===== config.mk =====
export PLATFORM = asap7
export DESIGN_NAME = sram_arbiter
export DESIGN_NICKNAME = d
export VERILOG_FILES = /design/src/rtl/sram_arbiter_pkg.sv /design/src/rtl/sram_arbiter.sv
export SDC_FILE = /design/constraint.sdc
export NUM_CORES = 1
export LEC_CHECK = 0
export BUFFER_PORTS_ARGS = -buffer_cell BUFx4_ASAP7_75t_R
export CAP_MARGIN = 0
export CORE_ASPECT_RATIO = 1.5
export CORE_MARGIN = 3
export CORE_UTILIZATION = 43
export CORNER = BC
export CTS_BUF_LIST = BUFx16f_ASAP7_75t_R
export DETAILED_ROUTE_END_ITERATION = 10
export PLACE_DENSITY = 0.87
export SYNTH_ARGS = -nofsm -noshare
export SYNTH_HDL_FRONTEND = slang
export SYNTH_SLANG_ARGS = --single-unit

===== constraint.sdc =====
# times in ps, capacitances in fF
create_clock -name clk -period 210 [get_ports clk]
set_input_delay 10.5 -clock clk [delete_from_list [all_inputs] [get_ports clk]]
set_output_delay 10.5 -clock clk [all_outputs]
set_load 1 [all_outputs]

===== src/rtl/sram_arbiter_pkg.sv =====
// sram_arbiter_pkg: shared definitions for the SRAM arbiter.
//   arb_state_t - arbiter FSM state encoding (ARB / LOCK1 / COOL)
package sram_arbiter_pkg;

  typedef enum logic [1:0] {
    ARB   = 2'd0,
    LOCK1 = 2'd1,
    COOL  = 2'd2
  } arb_state_t;

endpackage : sram_arbiter_pkg


===== src/rtl/sram_arbiter.sv =====
// sram_arbiter: shares one single-port, 1-cycle-read-latency SRAM between
// a read-only display fetch port (port 0, fixed priority) and a read/write
// logic port (port 1, starvation guard plus optional bounded burst lock).
//
// Ports:
//   clk, reset_n                 clock, asynchronous active-low reset
//   req0/addr0 -> gnt0, rvalid0  port-0 read request, grant, read valid
//   req1/we1/lock1/addr1/wdata1  port-1 request, write, lock, address, data
//   gnt1, rvalid1                port-1 grant, read valid (reads only)
//   rdata                        shared read data (direct from sram_rdata)
//   sram_en/we/addr/wdata        SRAM control/address/write data
//   sram_rdata                   SRAM read data
module sram_arbiter
  import sram_arbiter_pkg::*;
#(
  parameter int DATA_WIDTH = 8,
  parameter int ADDR_WIDTH = 9,
  parameter int MAX_WAIT   = 4,
  parameter int LOCK_MAX   = 16
) (
  input  logic                  clk,
  input  logic                  reset_n,
  input  logic                  req0,
  input  logic [ADDR_WIDTH-1:0] addr0,
  output logic                  gnt0,
  output logic                  rvalid0,
  input  logic                  req1,
  input  logic                  we1,
  input  logic                  lock1,
  input  logic [ADDR_WIDTH-1:0] addr1,
  input  logic [DATA_WIDTH-1:0] wdata1,
  output logic                  gnt1,
  output logic                  rvalid1,
  output logic [DATA_WIDTH-1:0] rdata,
  output logic                  sram_en,
  output logic                  sram_we,
  output logic [ADDR_WIDTH-1:0] sram_addr,
  output logic [DATA_WIDTH-1:0] sram_wdata,
  input  logic [DATA_WIDTH-1:0] sram_rdata
);

  localparam int WW = $clog2(MAX_WAIT + 1);
  localparam int LW = $clog2(LOCK_MAX + 1);
  localparam logic [WW-1:0] WAIT_TOP = WW'(MAX_WAIT);
  localparam logic [LW-1:0] LOCK_TOP = LW'(LOCK_MAX - 1);

  arb_state_t    state;
  logic [WW-1:0] wait_cnt;
  logic [LW-1:0] lock_cnt;

  logic starve;
  logic locked;
  logic arb_gnt0;
  logic arb_gnt1;

  always_comb begin
    starve   = req1 && (wait_cnt == WAIT_TOP);
    arb_gnt1 = req1 && (starve || !req0);
    arb_gnt0 = req0 && !starve;
    // In LOCK1 port 1 owns the SRAM only while it keeps both req1 and lock1
    // high; otherwise the cycle falls back to the normal arbitration rules.
    locked   = (state == LOCK1) && req1 && lock1;
    // reset_n gates the grants so the SRAM sees nothing while in reset.
    gnt1     = reset_n && (locked || arb_gnt1);
    gnt0     = reset_n && !locked && arb_gnt0;
  end

  always_comb begin
    sram_en    = gnt0 | gnt1;
    sram_we    = gnt1 & we1;
    sram_addr  = gnt0 ? addr0 : (gnt1 ? addr1 : '0);
    sram_wdata = gnt1 ? wdata1 : '0;
    rdata      = sram_rdata;
  end

  always_ff @(posedge clk or negedge reset_n) begin
    if (!reset_n) begin
      state    <= ARB;
      wait_cnt <= '0;
      lock_cnt <= '0;
      rvalid0  <= 1'b0;
      rvalid1  <= 1'b0;
    end else begin
      rvalid0 <= gnt0;
      rvalid1 <= gnt1 && !we1;

      // Port 1 is never denied while locked, so the count only advances
      // outside LOCK1 (a fallback cycle in LOCK1 holds it).
      if (!req1 || gnt1) begin
        wait_cnt <= '0;
      end else if ((state != LOCK1) && (wait_cnt != WAIT_TOP)) begin
        wait_cnt <= wait_cnt + WW'(1);
      end

      unique case (state)
        ARB: begin
          if (gnt1 && lock1) begin
            state    <= LOCK1;
            lock_cnt <= LW'(1);
          end
        end
        LOCK1: begin
          if (locked) begin
            lock_cnt <= lock_cnt + LW'(1);
            if (lock_cnt == LOCK_TOP) begin
              state <= COOL;
            end
          end else begin
            state <= ARB;
          end
        end
        COOL: begin
          state <= ARB;
        end
        default: begin
          state <= ARB;
        end
      endcase
    end
  end

endmodule : sram_arbiter

Yosys cells after proc, flatten, opt, wreduce, memory -nomap -nowiden --
Cells that the tools add are included. Widths: inputs -> output; s select.
Cells by class: equality and inequality tests 8, add/sub/neg operators 2, bitwise logic cells 2, div/mod/pow operators 0, $lt $le $gt $ge 0, mux-type cells 12, shift-type cells 0, reductions and logical operators 24, $mul 0
Operators by type and width (count):
- $mux 9 | 2
- $logic_and 1x1->1 | 11
- $mux 5 | 2
- $pmux 5 s2 | 1
- $mux 8 | 1
- $mux 2 | 3
- $mux 3 | 2
- $add 5x1->5 const B | 1
- $eq 5x4->1 const B | 1
- $logic_not 1->1 | 5
- $ne 2x2->1 const B | 2
- $pmux 2 s2 | 1
- $reduce_bool 2->1 | 2
- $add 3x1->3 const B | 1
- $eq 3x3->1 const B | 1
- $logic_or 1x1->1 | 3
- $ne 3x2->1 const B | 1
- $ne 3x3->1 const B | 1
- $reduce_and 3->1 | 1
- $eq 2x1->1 const B | 1
- $logic_not 2->1 | 1
- $ne 2x1->1 const B | 1
- $reduce_and 2->1 | 1
- $and 1x1->1 | 1
- $or 1x1->1 | 1
Storage, ports and cells: bits of input ports 40, flip-flop bits (word level) 12, latch bits 0, ROM bits 0, memory bits (writable) 0, memories kept 0, logic and storage cells 53, output and inout bits 31

Logic depth before layout (Yosys ltp) --
Gate-level depths: netlist of run 1.
depth in word-level cells 9, mapped depth 6, depth with buffers taken out 5

Worst setup path before layout of run 1 --
No wires, ideal clock.
path kind reg2reg, start register wait_cnt[0], end register wait_cnt[2], setup time 14.9 ps, arrival 154.3 ps, setup slack 40.8 ps, period minus slack after synthesis 169.2 ps, required time 195.1 ps, stages on the path, launching flop included 6, path through DFFASRHQNx1 -> AND2x4 -> AO32x2 -> OA21x2 -> INVx2 -> AND4x2
Between the ends: cells in the longest elaborated chain, start to end 8
RTL lines:
- start, declared | line sram_arbiter.sv:48 | logic [WW-1:0] wait_cnt;
- start signal, assigned | line sram_arbiter.sv:92 | wait_cnt <= wait_cnt + WW'(1);
- $eq 3x3->1 | line sram_arbiter.sv:57 | starve = req1 && (wait_cnt == WAIT_TOP);
- $logic_and 1x1->1 | line sram_arbiter.sv:57
- $logic_or 1x1->1 | line sram_arbiter.sv:58 | arb_gnt1 = req1 && (starve || !req0);
- $logic_and 1x1->1 | line sram_arbiter.sv:58
- $logic_or 1x1->1 | line sram_arbiter.sv:64 | gnt1 = reset_n && (locked || arb_gnt1);
- $logic_and 1x1->1 | line sram_arbiter.sv:64
- $logic_or 1x1->1 | line sram_arbiter.sv:89 | if (!req1 || gnt1) begin
- $mux 3 or $reduce_bool 2->1 (tied branches)
Parallel ways exist; a longest one is shown, timed or not. The select of a mux whose other input is x is not followed. A chain may end at the register's enable or synchronous reset.

Worst setup path in the final report of run 1 --
start register wait_cnt[0], end output sram_we
Between the ends: cells in the longest elaborated chain, start to end 7
RTL lines:
- $eq 3x3->1 | line sram_arbiter.sv:57
- $logic_and 1x1->1 | line sram_arbiter.sv:57
- $logic_or 1x1->1 | line sram_arbiter.sv:58
- $logic_and 1x1->1 | line sram_arbiter.sv:58
- $logic_or 1x1->1 | line sram_arbiter.sv:64
- $logic_and 1x1->1 | line sram_arbiter.sv:64
- $and 1x1->1 | line sram_arbiter.sv:70 | sram_we = gnt1 & we1;
- end, declared | line sram_arbiter.sv:36 | output logic sram_we,
Every way passes these cells.

==> results of run 1 <==
-- per-layer routing --
metal,up-vias,global-route usage (%)
M1,458,-
M2,634,9.19
M3,102,6.11
M4,14,4.88
M5,6,1.10
M6,0,0.0913
M7,-,0
-- cells in the final DEF, fill, tap and decap left out, types with 2 or more instances in the layout --
master	n
AND2x2_ASAP7_75t_R	9
AND2x4_ASAP7_75t_R	2
AND3x1_ASAP7_75t_R	4
AND4x2_ASAP7_75t_R	4
AO21x1_ASAP7_75t_R	7
AO22x2_ASAP7_75t_R	9
AOI21x1_ASAP7_75t_R	2
BUFx16f_ASAP7_75t_R	3
BUFx2_ASAP7_75t_R	4
BUFx3_ASAP7_75t_R	4
BUFx4_ASAP7_75t_R	54
DFFASRHQNx1_ASAP7_75t_R	12
INVx1_ASAP7_75t_R	11
INVx2_ASAP7_75t_R	2
NAND2x1_ASAP7_75t_R	2
NOR2x1_ASAP7_75t_R	2
OA211x2_ASAP7_75t_R	2
OA21x2_ASAP7_75t_R	5
OAI21x1_ASAP7_75t_R	5
OR3x1_ASAP7_75t_R	3
TIEHIx1_ASAP7_75t_R	12
-- area by class of cell --
| cell class | instances | area share [%] |
|---|---|---|
| well taps | 48 | 6.61 |
| clock buffers | 3 | 4.54 |
| flip-flops and latches | 12 | 21.5 |
| tie cells | 12 | 2.48 |
| multi-input cells | 63 | 33.0 |
| inverters | 13 | 2.82 |
| repair buffers | 62 | 29.0 |
-- final timing paths --
check / startpoint / end / cells past startpoint
min in group asynchronous: reset_n / lock_cnt[3]$_DFFE_PN0P_ / 3
min reg2reg: lock_cnt[4]$_DFFE_PN0P_ / lock_cnt[4]$_DFFE_PN0P_ / 2
min: req1 / wait_cnt[1]$_DFFE_PN0P_ / 2
max reg2reg: wait_cnt[0]$_DFFE_PN0P_ / wait_cnt[2]$_DFFE_PN0P_ / 5
max: wait_cnt[0]$_DFFE_PN0P_ / sram_we / 5
max in group asynchronous: reset_n / lock_cnt[0]$_DFFE_PN0P_ / 4
-- power groups by stage --
| stage | Sequential [uW] | Combinational [uW] | Clock, uW |
|---|---|---|---|
| after floorplan | 90.9 | 64.1 | 0 |
| after global placement | 95.2 | 96.5 | 0 |
| after detailed placement | 95.8 | 97.6 | 0 |
| after CTS | 94.7 | 103 | 170 |
| after global routing | 95.9 | 108 | 173 |
| final | 94.9 | 104 | 168 |
-- cell families (layout without fill, tap and decap cells) --
family          count (synthesis)  count (layout)  share of synthesized area, %
compound gates                 30              32                          27.4
xor+xnor                        1               1                          1.24
buf+inv                        25              78                          13.1
flops                          12              12                          35.1
other cells                     1              12                         0.338
simple gates                   29              30                          22.9
-- state kept, by name (all words and copies together), names as in the netlist --
signal,count
state,2
rvalid0,1
wait_cnt,3
lock_cnt,5
rvalid1,1
-- metrics by stage --
stage	hold WS, ps	area [sq um]
after floorplan	-6.40	13.4
after global placement	20.4	19.3
after detailed placement	20.4	19.3
after CTS	4.55	20.9
after global routing	4.86	21.2
final	5.68	21.2
-- repair_timing --
action | 4_1_cts | 5_1_grt
hold buffers | 4 | 0
gates cloned | 2 | 1
setup endpoints to repair | 20 | 10
pin swaps | 1 | 2
hold endpoints to repair | 13 | 0
setup buffers | 1 | 2
resized for setup | 1 | 1
-- worst reg2reg max path, stage by stage (launching register included) --
cell and delay [ps]:
DFFASRHQNx1_ASAP7_75t_R 44, AND2x4_ASAP7_75t_R 19, AO32x2_ASAP7_75t_R 34, OA21x2_ASAP7_75t_R 30
INVx2_ASAP7_75t_R 13, AND4x2_ASAP7_75t_R 26
==> run_results.csv, run 1 <==
group,metric,value,unit
run_status,run_status,"completed",
sta,layout_setup_ws,7.44,ps
routing,drt_first_iter_violations,16,
layout,antennaDiodeCount,0,
pwr,power,367,uW
sta,grt_setup_unrepaired,"false",
floorplanning,core,28.7,sq um
pwr,power.leakage,0.0127,uW
sta,finalCriticalPeriod,203,ps
sta,timing.final.max_slew_violations,0,
worst_setup_path,worstSetupEndpointType,"primary output",
clock_tree,numClockSinks,12,
worst_setup_path,setup.reg_to_reg.worst_slack,30,ps
clock_tree,cts-root-to-sink-buffers,2,
pwr,sequentialPowerShare,25.9,%
layout,num-nets-final,207,
placed_design,io_buffer_count,54,
routing,dr.pass1.iters,2,
routing,m3_length,165,microns
worst_setup_path,worst_ep_arrival_time,192,ps
hold_path,min_path_type,"in2reg",
synthesis,asyncSetResetFlopFracSynth,100,%
synthesis,yosys_warnings,1,
routing,drc,0,
routing,drt-m2-wl,193,microns
synthesis,netlist.top_cell.by_area,"DFFASRHQNx1_ASAP7_75t_R",
routing,vias_per_cell,5.70,
routing,total_via_count_in_the_routed_design,1214,
placed_design,detailed_place_hpwl,397,microns
worst_setup_path,startpoint_types,"flop",
layout,areaGrowthSynthToFinish,63.6,%
floorplanning,die_w,10.5,microns
pwr,part_of_the_total_power_dissipated_in_the_clock_network,45.9,%
sta,max-slew-margin-rel,84.6,%
synthesis,synth_seq_cells,12,
pwr,intPower,272,uW
worst_setup_path,critical-path-top-delay-family,"compound AO/OA/AOI/OAI gates",
sta,report.final.hold_viol_count,0,
synthesis,post-synth-top-area-fraction,35.1,%
global_routing,grt_remaining_overflow,0,
floorplanning,floorplan.initialDensity,45.1,%
floorplanning,placementRows,24,
floorplanning,die-height,12.7,microns
layout,final-seq-area,4.55,sq um
pwr,p_sw_share,25.9,%
routing,wire_per_inst,2.28,microns
synthesis,netlist_area,12.9,sq um
global_routing,first_pass_grt_wire_length,699,microns
worst_setup_path,worst-path-max-fanout,10,
routing,drt-total-wl,486,microns
global_routing,grt_util_all_layers,4.24,%
synthesis,syn-instance-count,98,
synthesis,yosysSeqAreaShare,35.1,%
worst_setup_path,critical_path_class,"reg2out",
clock_tree,worstSkewPairLatency,27,ps
synthesis,postSynth.topFlopCell,"DFFASRHQNx1_ASAP7_75t_R",
synthesis,ys_top_cells_by_count,"DFFASRHQNx1_ASAP7_75t_R, INVx1_ASAP7_75t_R, AND2x2_ASAP7_75t_R, AO22x2_ASAP7_75t_R, BUFx2_ASAP7_75t_R",
synthesis,synth_most_common_cell,"DFFASRHQNx1_ASAP7_75t_R",
worst_setup_path,cpMaxStageDelayCell,"DFFASRHQNx1_ASAP7_75t_R",
clock_tree,clk_pin_slew,6,ps
synthesis,postSynthAreaPerCell,0.132,sq um
sta,max_freq,4940,MHz
floorplanning,die_footprint,133,sq um
layout,finalNonFillerCells,213,
clock_tree,cts_tree,"built",
floorplanning,ios,71,
synthesis,synthTopCellsByArea,"DFFASRHQNx1_ASAP7_75t_R, AO22x2_ASAP7_75t_R, AND2x2_ASAP7_75t_R",
pwr,power.share.combinational,28.2,%
sta,timing.final.crit_share,96.5,%
global_routing,grt_pass1_vias,1119,
pwr,power.density_cell_area,17300,mW/mm^2
clock_tree,cts-buffers-inserted,3,
routing,m4_length,111,microns
placed_design,pre_cts_slack,14.1,ps
job,maxCapViolCount,0,
synthesis,netlist-cell-type-count,26,
worst_setup_path,critical_path_buf_inv_count,1,
pwr,power_switching,95.0,uW
clock_tree,cts_root_buf,"BUFx16f_ASAP7_75t_R",
sta,measured_slew_at_the_worst_slew_check_pin,49.4,ps
routing,antenna_violating_nets_post_route,0,
layout,n_fill_cell,144,
clock_tree,cts_htree_levels,1,
worst_setup_path,timing.critical_path.slowest_cell_delay,44,ps
sta,fin_setup_tns,0,ps
sta,report.final.setup_viol,0,
placed_design,place_congestion,0.462,
global_routing,pin_count_of_the_biggest_net_entering_global_routing,15,
layout,fraction_of_final_layout_cells_sized_beyond_drive_strength_1,61.8,%
worst_setup_path,worst_ep_required_time,200,ps
placed_design,placedCellCount,200,
worst_setup_path,cp_cell_sequence,"AND2x4 -> AO32x2 -> OA21x2 -> AND2x2 -> BUFx4",
layout,finish.utilization,73.8,%
layout,multi_input_comb_area,7.00,sq um
pwr,irDropWorstVdd,6.18,mV
sta,fin_worst_skew,0.746,ps
Power figures use the tool's default switching activity.
==> inputs of run 2 (changes only) <==
--- a/config.mk
+++ b/config.mk
@@ -5,15 +5,17 @@
 export SDC_FILE = /design/constraint.sdc
 export NUM_CORES = 1
 export LEC_CHECK = 0
+export ABC_AREA = 1
 export BUFFER_PORTS_ARGS = -buffer_cell BUFx4_ASAP7_75t_R
 export CAP_MARGIN = 0
 export CORE_ASPECT_RATIO = 1.5
 export CORE_MARGIN = 3
-export CORE_UTILIZATION = 43
+export CORE_UTILIZATION = 45
 export CORNER = BC
 export CTS_BUF_LIST = BUFx16f_ASAP7_75t_R
 export DETAILED_ROUTE_END_ITERATION = 10
 export PLACE_DENSITY = 0.87
+export RECOVER_POWER = 50
 export SYNTH_ARGS = -nofsm -noshare
 export SYNTH_HDL_FRONTEND = slang
 export SYNTH_SLANG_ARGS = --single-unit
==> run 2 against run 1 <==
Against the previous run:
- the flow now finishes with violations (hold timing)
- setup slack worse by 4.5 ps
- first-iteration DRC count rose to 4.9 times the previous value
- clock skew rose by 0.33 ps
- synthesized cell count is 29% higher
- die area rose by 5.7%
- clock power rose by 5%
- worst hold slack got worse by 6.1 ps
- flip-flop and latch count did not move
- non-clock buffer count is 2 higher
- count of clock-buffer cells in the layout is the same
- wire length up 8.0%
- critical path type unchanged
- largest power group unchanged
==> run_results.csv, run 2 <==
group,metric,value,unit
pwr,power.density_cell_area,17300,mW/mm^2
synthesis,netlist_area,15.2,sq um
synthesis,postSynthAreaPerCell,0.121,sq um
pwr,irDropWorstVdd,9.38,mV
floorplanning,die-height,13.1,microns
sta,grt_setup_unrepaired,"true",
clock_tree,cts_root_buf,"BUFx16f_ASAP7_75t_R",
floorplanning,floorplan.initialDensity,47.9,%
sta,report.final.setup_viol,0,
sta,fin_worst_skew,1.07,ps
layout,n_fill_cell,166,
sta,timing.final.crit_share,98.6,%
worst_setup_path,worstSetupEndpointType,"primary output",
placed_design,place_congestion,0.530,
floorplanning,core,31.7,sq um
worst_setup_path,worst_ep_required_time,200,ps
sta,report.final.hold_viol_count,1,
synthesis,synth_most_common_cell,"INVx1_ASAP7_75t_R",
routing,drt_first_iter_violations,79,
synthesis,syn-instance-count,126,
routing,total_via_count_in_the_routed_design,1393,
run_status,run_status,"finished with violations",
placed_design,io_buffer_count,54,
synthesis,yosysSeqAreaShare,29.9,%
pwr,part_of_the_total_power_dissipated_in_the_clock_network,43.1,%
run_status,violated_checks,"hold timing",
routing,antenna_violating_nets_post_route,0,
layout,antennaDiodeCount,0,
global_routing,first_pass_grt_wire_length,765,microns
pwr,sequentialPowerShare,22.5,%
layout,largestRegisters,"lock_cnt x5, wait_cnt x3, state x2",
pwr,power.share.combinational,34.5,%
sta,finalCriticalPeriod,207,ps
global_routing,grt_pass1_vias,1441,
worst_setup_path,startpoint_types,"flop",
clock_tree,clk_pin_slew,7,ps
clock_tree,cts-buffers-inserted,3,
synthesis,netlist-cell-type-count,20,
routing,drc,0,
synthesis,asyncSetResetFlopFracSynth,100,%
routing,dr.pass1.iters,2,
hold_path,min_path_type,"in2async",
sta,fin_hold_ws,-0.420,ps
layout,highest_count_cells_in_the_layout_ignoring_fill_and_taps,"BUFx4_ASAP7_75t_R, INVx1_ASAP7_75t_R, AND3x1_ASAP7_75t_R",
pwr,intPower,282,uW
synthesis,postSynth.topFlopCell,"DFFASRHQNx1_ASAP7_75t_R",
clock_tree,worstSkewPairLatency,28,ps
floorplanning,die_w,10.7,microns
sta,max_freq,4830,MHz
synthesis,ys_top_cells_by_count,"INVx1_ASAP7_75t_R, AND3x1_ASAP7_75t_R, BUFx2_ASAP7_75t_R",
floorplanning,placementRows,25,
worst_setup_path,worst-path-max-fanout,10,
routing,drt-total-wl,525,microns
pwr,power_switching,126,uW
layout,largest_register,"lock_cnt",
clock_tree,cts_htree_levels,1,
sta,max-slew-margin-rel,79.8,%
layout,fraction_of_final_layout_cells_sized_beyond_drive_strength_1,44.5,%
routing,vias_per_cell,5.78,
sta,measured_slew_at_the_worst_slew_check_pin,64.8,ps
floorplanning,die_footprint,141,sq um
worst_setup_path,worst_ep_arrival_time,197,ps
synthesis,post-synth-top-area-fraction,29.9,%
worst_setup_path,critical_path_class,"reg2out",
clock_tree,cts-root-to-sink-buffers,2,
synthesis,yosys_warnings,1,
layout,largest_reg_flops,5,
synthesis,netlist.top_cell.by_area,"DFFASRHQNx1_ASAP7_75t_R",
synthesis,synth_seq_cells,12,
synthesis,synthTopCellsByArea,"DFFASRHQNx1_ASAP7_75t_R, AOI21x1_ASAP7_75t_R, AND3x1_ASAP7_75t_R",
global_routing,grt_util_all_layers,4.42,%
routing,wire_per_inst,2.18,microns
job,maxCapViolCount,0,
layout,areaGrowthSynthToFinish,55.6,%
sta,timing.final.max_slew_violations,0,
pwr,power.leakage,0.0139,uW
pwr,p_sw_share,30.9,%
layout,postLayoutCellArea,23.6,sq um
global_routing,pin_count_of_the_biggest_net_entering_global_routing,36,
placed_design,detailed_place_hpwl,424,microns
clock_tree,cts_tree,"built",
placed_design,place_area,22.0,sq um
global_routing,grt_remaining_overflow,0,
layout,num-nets-final,232,
clock_tree,numClockSinks,12,
floorplanning,ios,71,
layout,layout_commonest_cell,"BUFx4_ASAP7_75t_R",
run 2: cell count changes after synthesis, moves of 5 or more:
cell	change
AND3x1_ASAP7_75t_R	+10
AO32x1_ASAP7_75t_R	+10
AOI21x1_ASAP7_75t_R	+10
NOR2x1_ASAP7_75t_R	+10
AO22x2_ASAP7_75t_R	-9
INVx1_ASAP7_75t_R	+8
NOR2x2_ASAP7_75t_R	+7
AND2x2_ASAP7_75t_R	-6
AO21x1_ASAP7_75t_R	-5
BUFx2_ASAP7_75t_R	+5
NAND2x1_ASAP7_75t_R	+5
run 2: repair_timing:
item / in CTS / in global routing
endpoints found under the setup margin: 9 / 9
hold buffers: 1 / 0
endpoints found under the hold margin: 12 / 0
setup buffers: 0 / 4
cloned: 0 / 1
pin swaps: 0 / 6
resized for setup: 2 / 6
run 2: cell type report:
class                           instances  area [sq um]  area share [%]
Multi-Input combinational cell         79          8.69            36.8
Clock inverter                          1        0.0583           0.247
Tie cell                               12         0.525            2.22
Timing Repair Buffer                   64          6.49            27.5
Inverter                               20         0.904            3.82
Tap cell                               50          1.46            6.17
Sequential cell                        12          4.55            19.2
Clock buffer                            3         0.962            4.07
run 2: path summary, 6_finish.rpt:
path,startpoint,end,slack [ps],cells after the start
max,state[1]$_DFFE_PN0P_,sram_addr[1],3,7
min,reset_n,lock_cnt[2]$_DFFE_PN0P_,-0.4,2
max reg2reg,state[1]$_DFFE_PN0P_,lock_cnt[2]$_DFFE_PN0P_,16,8
min reg2reg,wait_cnt[2]$_DFFE_PN0P_,wait_cnt[2]$_DFFE_PN0P_,48,1
max in group asynchronous,reset_n,lock_cnt[4]$_DFFE_PN0P_,190,2
min in group clk,we1,rvalid1$_DFF_PN0_,4,3
run 2: cell families (layout without fill, tap and decap cells):
kind of cell	count (synthesis)	after routing	share of synthesized area [%]
and+or+nand+nor	48	48	33.8
other	1	12	0.288
AOI/OAI and AO/OA	31	31	23.3
DFF	12	12	29.9
buffers and inverters	34	88	12.7
run 2: critical path, cell delays in order, from the launching register on:
cell	delay, ps
DFFASRHQNx1_ASAP7_75t_R	47
INVx3_ASAP7_75t_R	9
NOR2x2_ASAP7_75t_R	12
NAND3x2_ASAP7_75t_R	21
OAI21x1_ASAP7_75t_R	16
BUFx6f_ASAP7_75t_R	18
AO32x1_ASAP7_75t_R	22
BUFx4_ASAP7_75t_R	19
run 2: layer usage:
layer  part of all wire, %  wire [microns]  track usage [%]
M7                       0               0                0
M6                       0               0                0
M5                     1.7               9             1.02
M4                      35             185             8.89
M3                      42             220             7.44
M2                      21             109             5.25
run 2: per-stage QoR:
stage / power (uW) / setup TNS (ps) / setup slack, ps / util [%] / std cells
floorplan: 183 / 0 / 11.4 / - / 137
global placement: 225 / 0 / 27.1 / 69.3 / 231
detailed placement: 227 / 0 / 25.4 / 69.3 / 231
CTS: 404 / 0 / 0.732 / 72.9 / 236
global route: 419 / -9.93 / -3.13 / 74.5 / 241
finish: 408 / 0 / 2.91 / 74.5 / 241
run 2: power by group through the flow:
| stage | combinational, uW | clock [uW] | sequential [uW] |
|---|---|---|---|
| floorplan | 91.7 | 0 | 91.2 |
| global placement | 132 | 0 | 92.7 |
| detailed placement | 134 | 0 | 93.3 |
| CTS | 136 | 176 | 92.5 |
| global route | 147 | 180 | 92.8 |
| finish | 140 | 176 | 91.7 |
